File: config.mk
export PLATFORM = ihp-sg13g2
export DESIGN_NAME = bcd_display_scan
export DESIGN_NICKNAME = d
export VERILOG_FILES = /design/src/rtl/seg_pkg.sv /design/src/rtl/bcd_to_7seg.sv /design/src/rtl/bcd_display_scan.sv
export SDC_FILE = /design/constraint.sdc
export NUM_CORES = 1
export LEC_CHECK = 0
export ABC_AREA = 1
export BUFFER_PORTS_ARGS = -buffer_cell sg13g2_buf_2
export CAP_MARGIN = 15
export CORE_UTILIZATION = 58
export DETAILED_ROUTE_END_ITERATION = 12
export MAX_ROUTING_LAYER = Metal4
export PLACE_DENSITY = 0.84
export RECOVER_POWER = 50
export SYNTH_ARGS = -nofsm -noshare
export SYNTH_HDL_FRONTEND = slang
export SYNTH_SLANG_ARGS = --single-unit
export TNS_END_PERCENT = 5
File: constraint.sdc
create_clock -name clk -period 1.72 [get_ports clk]
set_input_delay 0.258 -clock clk [delete_from_list [all_inputs] [get_ports clk]]
set_output_delay 0.258 -clock clk [all_outputs]
set_load 0.01 [all_outputs]
File: src/rtl/seg_pkg.sv
// Shared types and glyph table for the multiplexed BCD seven-segment display scanner.
package seg_pkg;

    localparam int unsigned NIB_W  = 4;
    localparam int unsigned SEG_W  = 7;
    localparam int unsigned DIGITS = 4;
    localparam int unsigned IDX_W  = 2;
    localparam int unsigned BCD_W  = NIB_W * DIGITS;

    localparam logic [SEG_W-1:0] SEG_BLANK = 7'h7F;
    localparam logic [SEG_W-1:0] SEG_DASH  = 7'h3F;

    typedef enum logic {
        ST_GUARD = 1'b0,
        ST_DRIVE = 1'b1
    } scan_state_e;

    typedef struct packed {
        logic [NIB_W-1:0] d3;
        logic [NIB_W-1:0] d2;
        logic [NIB_W-1:0] d1;
        logic [NIB_W-1:0] d0;
    } bcd_word_t;

    // Active-low {g,f,e,d,c,b,a} glyphs; anything above 9 renders as a dash.
    function automatic logic [SEG_W-1:0] seg_glyph(input logic [NIB_W-1:0] nib);
        logic [SEG_W-1:0] g;
        case (nib)
            4'd0:    g = 7'b1000000;
            4'd1:    g = 7'b1111001;
            4'd2:    g = 7'b0100100;
            4'd3:    g = 7'b0110000;
            4'd4:    g = 7'b0011001;
            4'd5:    g = 7'b0010010;
            4'd6:    g = 7'b0000010;
            4'd7:    g = 7'b1111000;
            4'd8:    g = 7'b0000000;
            4'd9:    g = 7'b0010000;
            default: g = SEG_DASH;
        endcase
        return g;
    endfunction

endpackage

File: src/rtl/bcd_to_7seg.sv
// Combinational nibble to active-low seven-segment decoder.
module bcd_to_7seg
    import seg_pkg::*;
(
    input  logic [NIB_W-1:0] nibble_i,
    output logic [SEG_W-1:0] seg_c
);

    always_comb begin
        seg_c = seg_glyph(nibble_i);
    end

endmodule

File: src/rtl/bcd_display_scan.sv
// Captures BCD results and scans them onto a 4-digit common-anode display,
// committing new values only at frame boundaries.
module bcd_display_scan
    import seg_pkg::*;
#(
    parameter int unsigned DIGIT_CYCLES = 100000,
    parameter int unsigned GUARD_CYCLES = 1000,
    parameter bit          LZ_BLANK     = 1'b1
) (
    input  logic              clk,
    input  logic              reset,
    input  logic [BCD_W-1:0]  bcd_in,
    input  logic              bcd_valid,
    output logic [DIGITS-1:0] an,
    output logic [SEG_W-1:0]  seg,
    output logic              dp,
    output logic              frame_tick,
    output logic              digit_err
);

    localparam int unsigned CNT_MAX = (DIGIT_CYCLES > GUARD_CYCLES) ? DIGIT_CYCLES : GUARD_CYCLES;
    localparam int unsigned CNT_W   = (CNT_MAX > 1) ? $clog2(CNT_MAX) : 1;

    scan_state_e        state_q, state_d;
    logic [CNT_W-1:0]   cnt_q, cnt_d;
    logic [IDX_W-1:0]   idx_q, idx_d;
    bcd_word_t          disp_q, disp_d;
    bcd_word_t          pend_q, pend_d;
    logic               pend_flag_q, pend_flag_d;
    logic [DIGITS-1:0]  an_q, an_d;
    logic [SEG_W-1:0]   seg_q, seg_d;
    logic               frame_tick_q, frame_tick_d;
    logic               digit_err_q, digit_err_d;
    logic               dp_q;

    logic [DIGITS-1:0][NIB_W-1:0] nib_c;
    logic [BCD_W-1:0]             disp_bits_c;
    logic [SEG_W-1:0]             dec_seg_c;
    logic                         blank_c;
    logic                         err_c;

    assign disp_bits_c = disp_q;
    assign nib_c       = disp_q;

    bcd_to_7seg u_dec (
        .nibble_i (nib_c[idx_q]),
        .seg_c    (dec_seg_c)
    );

    // A digit is a leading zero when it and every higher digit are zero.
    always_comb begin
        blank_c = LZ_BLANK && (idx_q != '0)
                  && ((disp_bits_c >> {idx_q, 2'b00}) == '0);
    end

    always_comb begin
        err_c = 1'b0;
        for (int i = 0; i < int'(DIGITS); i++) begin
            if (nib_c[i] > 4'd9) err_c = 1'b1;
        end
    end

    always_comb begin
        state_d      = state_q;
        cnt_d        = cnt_q + 1'b1;
        idx_d        = idx_q;
        disp_d       = disp_q;
        pend_d       = pend_q;
        pend_flag_d  = pend_flag_q;
        an_d         = an_q;
        seg_d        = seg_q;
        frame_tick_d = 1'b0;
        digit_err_d  = err_c;

        case (state_q)
            ST_GUARD: begin
                if (cnt_q == CNT_W'(GUARD_CYCLES - 1)) begin
                    state_d = ST_DRIVE;
                    cnt_d   = '0;
                    an_d    = DIGITS'(~(4'b0001 << idx_q));
                    seg_d   = blank_c ? SEG_BLANK : dec_seg_c;
                end
            end
            ST_DRIVE: begin
                if (cnt_q == CNT_W'(DIGIT_CYCLES - 1)) begin
                    state_d = ST_GUARD;
                    cnt_d   = '0;
                    idx_d   = idx_q + 2'd1;
                    an_d    = '1;
                    seg_d   = SEG_BLANK;
                    // Wrapping back to digit 0 starts a frame: commit the pending value.
                    if (idx_q == IDX_W'(DIGITS - 1)) begin
                        frame_tick_d = 1'b1;
                        if (pend_flag_q) begin
                            disp_d      = pend_q;
                            pend_flag_d = 1'b0;
                        end
                    end
                end
            end
            default: begin
                state_d = ST_GUARD;
                cnt_d   = '0;
            end
        endcase

        // Capture after commit so a strobe on the commit edge stays pending.
        if (bcd_valid) begin
            pend_d      = bcd_in;
            pend_flag_d = 1'b1;
        end
    end

    always_ff @(posedge clk) begin
        if (!reset) begin
            state_q      <= ST_GUARD;
            cnt_q        <= '0;
            idx_q        <= '0;
            disp_q       <= '0;
            pend_q       <= '0;
            pend_flag_q  <= 1'b0;
            an_q         <= '1;
            seg_q        <= SEG_BLANK;
            frame_tick_q <= 1'b0;
            digit_err_q  <= 1'b0;
            dp_q         <= 1'b1;
        end else begin
            state_q      <= state_d;
            cnt_q        <= cnt_d;
            idx_q        <= idx_d;
            disp_q       <= disp_d;
            pend_q       <= pend_d;
            pend_flag_q  <= pend_flag_d;
            an_q         <= an_d;
            seg_q        <= seg_d;
            frame_tick_q <= frame_tick_d;
            digit_err_q  <= digit_err_d;
            dp_q         <= 1'b1;
        end
    end

    assign an         = an_q;
    assign seg        = seg_q;
    assign dp         = dp_q;
    assign frame_tick = frame_tick_q;
    assign digit_err  = digit_err_q;

endmodule

**Yosys cells after proc, flatten, opt, wreduce, memory -nomap -nowiden**

Memories as Yosys holds them, arrays and structs flattened.
Cells that the tools add are included.
W data, S select, Z words.

- Memories kept: 1
- Register bits: 66
- ROM bits: 112

Memories:

| memory | words | width | read ports | clocked after memory_dff | wr ports | RTL line | text |
|---|---|---|---|---|---|---|---|
| (no name shown) | 16 | 7 | 1 | 0 | 0 | seg_pkg.sv:28 | `case (nib)` |

- Eq/ne operators: 5
- Shifts and indexed selects: 2
- Add/subtract/negate cells: 2
- Reduce and logical (&&, ||, !) cells: 11
- Muxes and demuxes: 24
- Order comparisons: 5
- Bitwise gates (word level): 2

Operators with widths:

| kind | count |
|---|---|
| $mux W17 | 2 |
| $pmux W17 S2 | 1 |
| $mux W7 | 3 |
| $add A17 B1 Y17 const B | 1 |
| $eq A17 B10 Y1 const B | 1 |
| $eq A17 B17 Y1 const B | 1 |
| $gt A4 B4 Y1 const B | 4 |
| $logic_not A16 Y1 | 1 |
| $shr A16 B4 Y16 | 1 |
| $pmux W7 S2 | 1 |
| $mux W4 | 3 |
| $mux W1 | 11 |
| $bmux W4 S2 | 1 |
| $pmux W4 S2 | 1 |
| $reduce_bool A2 Y1 | 4 |
| $reduce_and A3 Y1 | 2 |
| $not A4 Y4 | 1 |
| $reduce_and A2 Y1 | 2 |
| $reduce_and A4 Y1 | 1 |
| $shl A1 B2 Y4 const A | 1 |
| $lt A2 B3 Y1 const B | 1 |
| $add A2 B1 Y2 const B | 1 |
| $eq A2 B2 Y1 const B | 1 |
| $ne A2 B1 Y1 const B | 1 |
| 4 further kinds | 4 |

**Logic depth before layout (Yosys ltp)**

Gate-level depths: netlist of run 1.

- Depth after elaboration: 6
- Gate-level depth with buffers: 13
- Mapped depth without buffers: 13

**Cells and area by module**

Synthesis of run 1 repeated with hierarchy kept, for this count alone.

- Cell total of the unflattened synthesis: 415
- Area total of the unflattened synthesis: 6302.9 sq um

Modules (own cells, without submodules):

| module | area an instance (sq um) | times used | cells an instance |
|---|---|---|---|
| bcd_display_scan | 6070.7 | 1 | 391 |
| bcd_to_7seg | 232.2 | 1 | 24 |

**Worst setup path before layout of run 1**

No wires, ideal clock.

- Path kind: reg-to-reg
- Start point: register cnt_q[14]
- End point: register disp_q, in the netlist disp_bits_c[11]
- Data arrival time: 1.092 ns
- Required time: 1.594 ns
- Slack: 0.502 ns
- Cell stages (with the launch flop): 10
- Path buffers: 1
- Cells stage by stage: dfrbpq_1 inv_2 nand4_1 nor2_1 nand3_1 nor3_2 nand2_2 buf_4 nand2_1 a21oi_1

- Cells in the longest elaborated chain, start to end: 2

Ends and longest elaborated chain:

| element | RTL line | text |
|---|---|---|
| from (decl) | bcd_display_scan.sv:25 | `logic [CNT_W-1:0] cnt_q, cnt_d;` |
| from (signal assigned) | bcd_display_scan.sv:129 | `cnt_q <= cnt_d;` |
| $eq A17 B17 Y1 | bcd_display_scan.sv:85 | `if (cnt_q == CNT_W'(DIGIT_CYCLES - 1)) begin` |
| $reduce_and A4 Y1 (no line) | n/a |  |
| to (signal assigned) | bcd_display_scan.sv:131 | `disp_q <= disp_d;` |
| to (decl) | bcd_display_scan.sv:27 | `bcd_word_t disp_q, disp_d;` |

Every way passes these cells.
A chain may end at the register's enable or synchronous reset.

**Worst setup path in the final report of run 1**

- Start point: register cnt_q[14]
- End point: register seg_q[5] (netlist: seg[5])

- Cells in the longest elaborated chain, start to end: 3
- Elaborated cells on any way between the ends: 5
- Those cells by class: 4 x eq/ne; 1 x reduce/logical

Ends and longest elaborated chain:

| element | RTL line | text |
|---|---|---|
| $eq A17 B10 Y1 / $eq A17 B17 Y1 (equally long branches) | bcd_display_scan.sv:77, bcd_display_scan.sv:85 |  |
| $ne A2 B2 Y1 (no line) / $ne A2 B1 Y1 (equally long branches) | n/a |  |
| $reduce_and A2 Y1 (no line) * | n/a |  |
| to (signal assigned) | bcd_display_scan.sv:135 | `seg_q <= seg_d;` |
| to (decl) | bcd_display_scan.sv:31 | `logic [SEG_W-1:0] seg_q, seg_d;` |

Mark *: on every way between the ends. The rest lies on a longest branch, timed or not.

==> impl_metrics.json, run 1 <==
{
  "fin_nets": 534,
  "crit_path_cell_trace": "inv_1, nand4_1, nor2_1, nand4_1, nor2_1, nor2_1, inv_1, nor2_1, a21oi_1",
  "design.die.area_mm2": 0.0184,
  "power_density_mw_per_mm2": 471,
  "clk-insertion-delay-late_ns": 0.34,
  "vias": 2883,
  "slew_violations": 0,
  "finalSetupViolations": 0,
  "period_minus_ws_final_ns": 1.48,
  "yosys_register_bits": 66,
  "detail_route.wirelength_um": 9820,
  "cts-root-buf": "buf_4",
  "total_leakage_power_uw": 0.201,
  "h_tree_levels": 4,
  "wl_metal4_um": 421,
  "power_frac_comb_pct": 2.5,
  "post_synth_instance_area_mm2": 0.00589,
  "clkTransAtPathRegs_ns": 0.03,
  "setup.worst_path.end": "seg[5]",
  "clock-sinks": 66,
  "cts.repair.resized": 0,
  "gr-total-overflow": 0,
  "start_util_pct": 59.7,
  "syn_inst": 396,
  "cts-hold-fix-buffers": 0,
  "vias_per_cell": 5.47,
  "fin_total_pwr_uw": 3340,
  "peakVddDrop_v": 0.00656,
  "critical_path_arrival_ns": 1.68,
  "routedWlPerCell_um": 18.6,
  "start_kind": "register",
  "critical-path-max-stage-delay_ns": 0.24,
  "area_growth_syn_to_layout_pct": 20.6,
  "timing.fmax_ghz": 0.677,
  "syn_area_per_cell_um2": 14.9,
  "timing.setup.tns_ns": 0,
  "first_pass_iters": 4,
  "cts_buffers": 17,
  "grt_setup_unrepaired": "no",
  "grt_pass1_vias": 2890,
  "fin_worst_skew_ns": 0.00376,
  "timing.critical_path.to_type": "register",
  "metal3_wirelength_um": 4160,
  "rrSetupSlack_ns": 0.24,
  "path_common_cell": "nor2_1",
  "placement.io_buffers": 31,
  "rows": 26,
  "violations": "max-fanout violations",
  "worst_hold_path_type": "in -> reg",
  "cp_num_buf_inv": 2,
  "worst_ep_required_time_ns": 1.93,
  "dr.first_iter.drc_count": 172,
  "netSwitchingFraction_pct": 15.6,
  "pins_over_their_fanout_limit": 1,
  "dominantRegCellSynth": "dfrbpq_1",
  "slew_headroom_pct": 88.9,
  "internal_power_uw": 2820,
  "maximum_number_of_pins_on_one_net_before_global_route_repair": 17,
  "floorplan.die.height_um": 136,
  "antenna_diode_count": 0,
  "finalHoldViolations": 0,
  "clkPwrFrac_pct": 35.2,
  "total_core_area_mm2": 0.00986,
  "postCtsSetupRepairBufs": 0,
  "synth.distinct_cells": 22,
  "synth_warnings": 1,
  "worstReg2RegEnd": "seg[5]",
  "reg2regPathDepth": 9,
  "critical_path_depth": 9,
  "grtUsageTotal_pct": 10.9,
  "outcome": "complete, but fails checks",
  "max_cap_violations": 0,
  "wirelength_metal2_um": 5240,
  "cts_tree": "built",
  "drc_errors": 0,
  "setup.worst_path.class": "reg -> reg",
  "horizontal_die_dimension_um": 136,
  "critical_path.max_fanout": 8,
  "seq_area_frac_synth_pct": 54.9,
  "sequentialPowerShare_pct": 62.3,
  "finalWeightedCongestion": 0.584,
  "final_min_period_over_clock_period_pct": 85.8,
  "cts.path.max_buffers": 2,
  "post_route_cells_drive_above_1_share_pct": 6.83,
  "crit_path_top_delay_cell": "nand4_1",
  "well_tap_count": 0,
  "post-dp-hpwl_um": 7740,
  "worstReg2RegStart": "cnt_q[14]",
  "crit_path_start": "cnt_q[14]",
  "critPathTopFamily": "simple AND/OR/NAND/NOR gates",
  "detail-route-antenna-nets": 0,
  "design.portCount": 33,
  "nFillCells": 484,
  "grt_pass1_wl_um": 16200,
  "max_slew.worst_pin.slew_ns": 0.278,
  "antenna_found_initial": 0,
  "power_switching_uw": 523
}
==> worst min-delay path by stage <==
stage	startpoint	to	slack, ns	depth (start not counted)
4_1_cts	bcd_in[0]	pend_q[0]	0.07	3
6_report	bcd_in[0]	pend_q[0]	0.08	3
2_1_floorplan	cnt_q[0]	cnt_q[0]	0.26	1
5_1_grt	bcd_in[14]	pend_q[14]	0.06	3
3_5_place_dp	an[0]	an[0]	0.29	2
3_3_place_gp	cnt_q[0]	cnt_q[0]	0.28	1
==> worst min-delay path, delay by kind of cell <==
family / cells / cell delay (ns)
buf+inv: 2 / 0.09
compound gates: 1 / 0.05
==> flip-flops by register name (all words and copies together), names as in the netlist <==
signal and cells:
frame_tick 1, digit_err 1, an 4, pend_q 16, state_q 1, disp_bits_c 16
idx_q 2, seg 7, pend_flag_q 1, cnt_q 17
==> routing by layer <==
metal   up-vias  global-route usage (%)  part of all wire [%]
Metal5        -                       -                     0
Metal4        0                   0.102                   4.3
Metal3       82                    12.0                    42
Metal2     1256                    20.2                    53
Metal1     1545                       -                     -
==> cells by family after synthesis <==
| logic type | after synthesis | share of synthesized area [%] |
|---|---|---|
| simple gates | 183 | 25.9 |
| compound gates | 75 | 11.9 |
| buf+inv | 71 | 7.18 |
| flops | 66 | 54.9 |
| other cells | 1 | 0.123 |
==> synth_stat cells, drive strengths merged, types with 3 or more instances <==
master / n / area share, %
a21oi: 43 / 6.6
nor4: 5 / 0.92
inv: 57 / 5.3
dfrbpq: 66 / 55
nand3: 28 / 4.3
o21ai: 21 / 3.2
buf: 14 / 1.9
and2: 3 / 0.46
nor2b: 6 / 0.92
nor2: 48 / 5.9
nand4: 7 / 1.3
nor3: 31 / 5.0
nand2: 51 / 6.3
nand2b: 3 / 0.46
a22oi: 11 / 2.0
==> power by group through the flow <==
stage / clock network (µW) / registers (µW) / logic [µW]
after floorplan: 0 / 2100 / 56.0
after global placement: 0 / 2100 / 78.5
after detailed placement: 0 / 2100 / 82.0
after CTS: 1200 / 2080 / 82.4
after global routing: 1270 / 2080 / 97.5
final: 1180 / 2080 / 84.1
==> area by class of cell <==
class	instances	area [µm²]	share of cell area [%]
flip-flops and latches	66	3230	45.5
multi-input cells	258	2220	31.3
tie cells	67	486	6.85
clock buffers	17	392	5.52
repair buffers	48	377	5.32
inverters	57	310	4.37
clock inverters	14	76.2	1.07
==> layout by cell type (no fill, tap or decap), drive strengths merged <==
cell    instances
inv            71
tiehi          67
dfrbpq         66
buf            65
nand2          51
nor2           48
a21oi          43
nor3           31
nand3          28
o21ai          21
a22oi          11
nand4           7
nor2b           6
nor4            5
nand2b          3
and2            3
nand3b          1
==> metrics by stage <==
step                utilization, %  hold WS (ns)  worst slack (ns)  instance area [µm²]  instances
global placement              67.6         0.280             0.310                 6660        496
detailed placement            67.6         0.294             0.292                 6660        496
floorplan                        -         0.260             0.502                 6370        462
global route                  72.0        0.0647            0.0447                 7100        527
finish                        72.0        0.0844             0.244                 7100        527
CTS                           72.3        0.0731             0.279                 7130        527
(Power assumes the default switching activity.)
==> run 2: changes to the inputs <==
--- a/config.mk
+++ b/config.mk
@@ -8,10 +8,10 @@
 export ABC_AREA = 1
 export BUFFER_PORTS_ARGS = -buffer_cell sg13g2_buf_2
 export CAP_MARGIN = 15
-export CORE_UTILIZATION = 58
+export CORE_UTILIZATION = 55
 export DETAILED_ROUTE_END_ITERATION = 12
 export MAX_ROUTING_LAYER = Metal4
-export PLACE_DENSITY = 0.84
+export PLACE_DENSITY = 0.8
 export RECOVER_POWER = 50
 export SYNTH_ARGS = -nofsm -noshare
 export SYNTH_HDL_FRONTEND = slang
==> run 2 against run 1 <==
The flow still finishes with violations (max-fanout violations). Die area is 4.0% higher. Maximum frequency about the same. Clock-buffer cell count unchanged. Via count down 1.5%. Sequential cell count unchanged. Highest routed layer unchanged.
==> impl_metrics.json, run 2 (same netlist as run 1, synthesis figures left out) <==
{
  "outcome": "complete, but fails checks",
  "violations": "max-fanout violations",
  "clk-insertion-delay-late_ns": 0.34,
  "antenna_found_initial": 0,
  "fin_worst_skew_ns": 0.00699,
  "postCtsSetupRepairBufs": 0,
  "rrSetupSlack_ns": 0.24,
  "max_ffs_per_register": 17,
  "top_register": "cnt_q",
  "cts.repair.resized": 0,
  "timing.setup.tns_ns": 0,
  "h_tree_levels": 4,
  "critical_path_arrival_ns": 1.69,
  "floorplan.die.height_um": 138,
  "fin_nets": 534,
  "grt_setup_unrepaired": "no",
  "fin_total_pwr_uw": 3340,
  "final_min_period_over_clock_period_pct": 85.9,
  "grt_pass1_vias": 2934,
  "grtUsageTotal_pct": 10.3,
  "finalWeightedCongestion": 0.602,
  "post-dp-hpwl_um": 7540,
  "peakVddDrop_v": 0.00293,
  "wl_metal4_um": 242,
  "grt_pass1_wl_um": 16000,
  "detail_route.wirelength_um": 9570,
  "path_common_cell": "nor3_1",
  "max_slew.worst_pin.slew_ns": 0.250,
  "horizontal_die_dimension_um": 138,
  "detail-route-antenna-nets": 0,
  "worst_ep_required_time_ns": 1.93,
  "total_core_area_mm2": 0.0105,
  "design.portCount": 33,
  "routedWlPerCell_um": 18.1,
  "vias": 2840,
  "first_pass_iters": 4,
  "setup.worst_path.class": "reg -> reg",
  "cts_buffers": 17,
  "clock-sinks": 66,
  "period_minus_ws_final_ns": 1.48,
  "area_growth_syn_to_layout_pct": 20.6,
  "cts.path.max_buffers": 2,
  "timing.fmax_ghz": 0.677,
  "clkTransAtPathRegs_ns": 0.03,
  "crit_path_cell_trace": "nand2_1, nor3_2, nand4_1, nor3_1, nand3_1, nor3_1, nor2b_1, nor2_1",
  "maximum_number_of_pins_on_one_net_before_global_route_repair": 17,
  "critical_path.max_fanout": 6,
  "placement.io_buffers": 31,
  "max_cap_violations": 0,
  "crit_path_top_delay_cell": "nand4_1",
  "well_tap_count": 0,
  "worst_hold_path_type": "in -> reg",
  "pins_over_their_fanout_limit": 1,
  "critical-path-max-stage-delay_ns": 0.22,
  "cts-hold-fix-buffers": 0,
  "antenna_diode_count": 0,
  "slew_violations": 0,
  "post_route_cells_drive_above_1_share_pct": 6.83,
  "rows": 27,
  "finalHoldViolations": 0,
  "dr.first_iter.drc_count": 148,
  "start_util_pct": 55.9,
  "total_leakage_power_uw": 0.242,
  "layout.cells.most_common": "inv_1",
  "gr-total-overflow": 0,
  "cts_tree": "built",
  "metal3_wirelength_um": 4120,
  "drc_errors": 0,
  "timing.critical_path.to_type": "register",
  "design.die.area_mm2": 0.0192,
  "most-common-layout-cells": "inv_1, tiehi, dfrbpq_1, nand2_1, nor2_1",
  "power_density_mw_per_mm2": 470,
  "slew_headroom_pct": 90.0,
  "finalSetupViolations": 0,
  "start_kind": "register",
  "vias_per_cell": 5.39,
  "cts-root-buf": "buf_4",
  "wirelength_metal2_um": 5210
}
## run 2: cell counts in the layout (fill, tap and decap cells not counted)
No cell type changed its count.
## run 2: worst max-delay path, delay by kind of cell, from the launching register on
kind | cells | cell delay, ns
flops | 1 | 0.21
simple gates | 8 | 1.13
## run 2: report_power, final
| part | switching, µW | total, µW | internal [µW] |
|---|---|---|---|
| Clock | 443 | 1170 | 725 |
| Sequential | 11.3 | 2080 | 2070 |
| Combinational | 58.5 | 84.0 | 25.4 |
| Total | 513 | 3340 | 2820 |
## run 2: metrics by stage
stage / setup slack, ns / cell area (µm²) / hold WS (ns) / instances / util (%)
detailed placement: 0.264 / 6660 / 0.285 / 496 / 63.2
finish: 0.243 / 7100 / 0.0843 / 527 / 67.4
global placement: 0.300 / 6660 / 0.277 / 496 / 63.2
global route: 0.0478 / 7100 / 0.0630 / 527 / 67.4
floorplan: 0.502 / 6370 / 0.260 / 462 / -
CTS: 0.245 / 7130 / 0.0705 / 527 / 67.7
## run 2: metal layers
| layer | vias to the layer above | share of wire [%] | GRT usage (%) |
|---|---|---|---|
| Metal1 | 1555 | - | - |
| Metal2 | 1232 | 54 | 19.3 |
| Metal3 | 53 | 43 | 11.2 |
| Metal4 | 0 | 2.5 | 0.0729 |
| Metal5 | - | 0 | - |
## run 2: area by class of cell
| class | instances | area [µm²] |
|---|---|---|
| flip-flops and latches | 66 | 3230 |
| clock buffers | 17 | 392 |
| tie cells | 67 | 486 |
| multi-input cells | 258 | 2220 |
| fillers | 552 | 3430 |
| repair buffers | 48 | 377 |
| clock inverters | 14 | 76.2 |
| inverters | 57 | 310 |
## run 2: worst paths after layout
kind                                 from        end  depth (start not counted)
worst max-delay path             cnt_q[0]  cnt_q[16]                          8
worst min-delay path            bcd_in[0]  pend_q[0]                          3
worst max register to register   cnt_q[0]  cnt_q[16]                          8
worst min register to register   cnt_q[0]   cnt_q[0]                          1
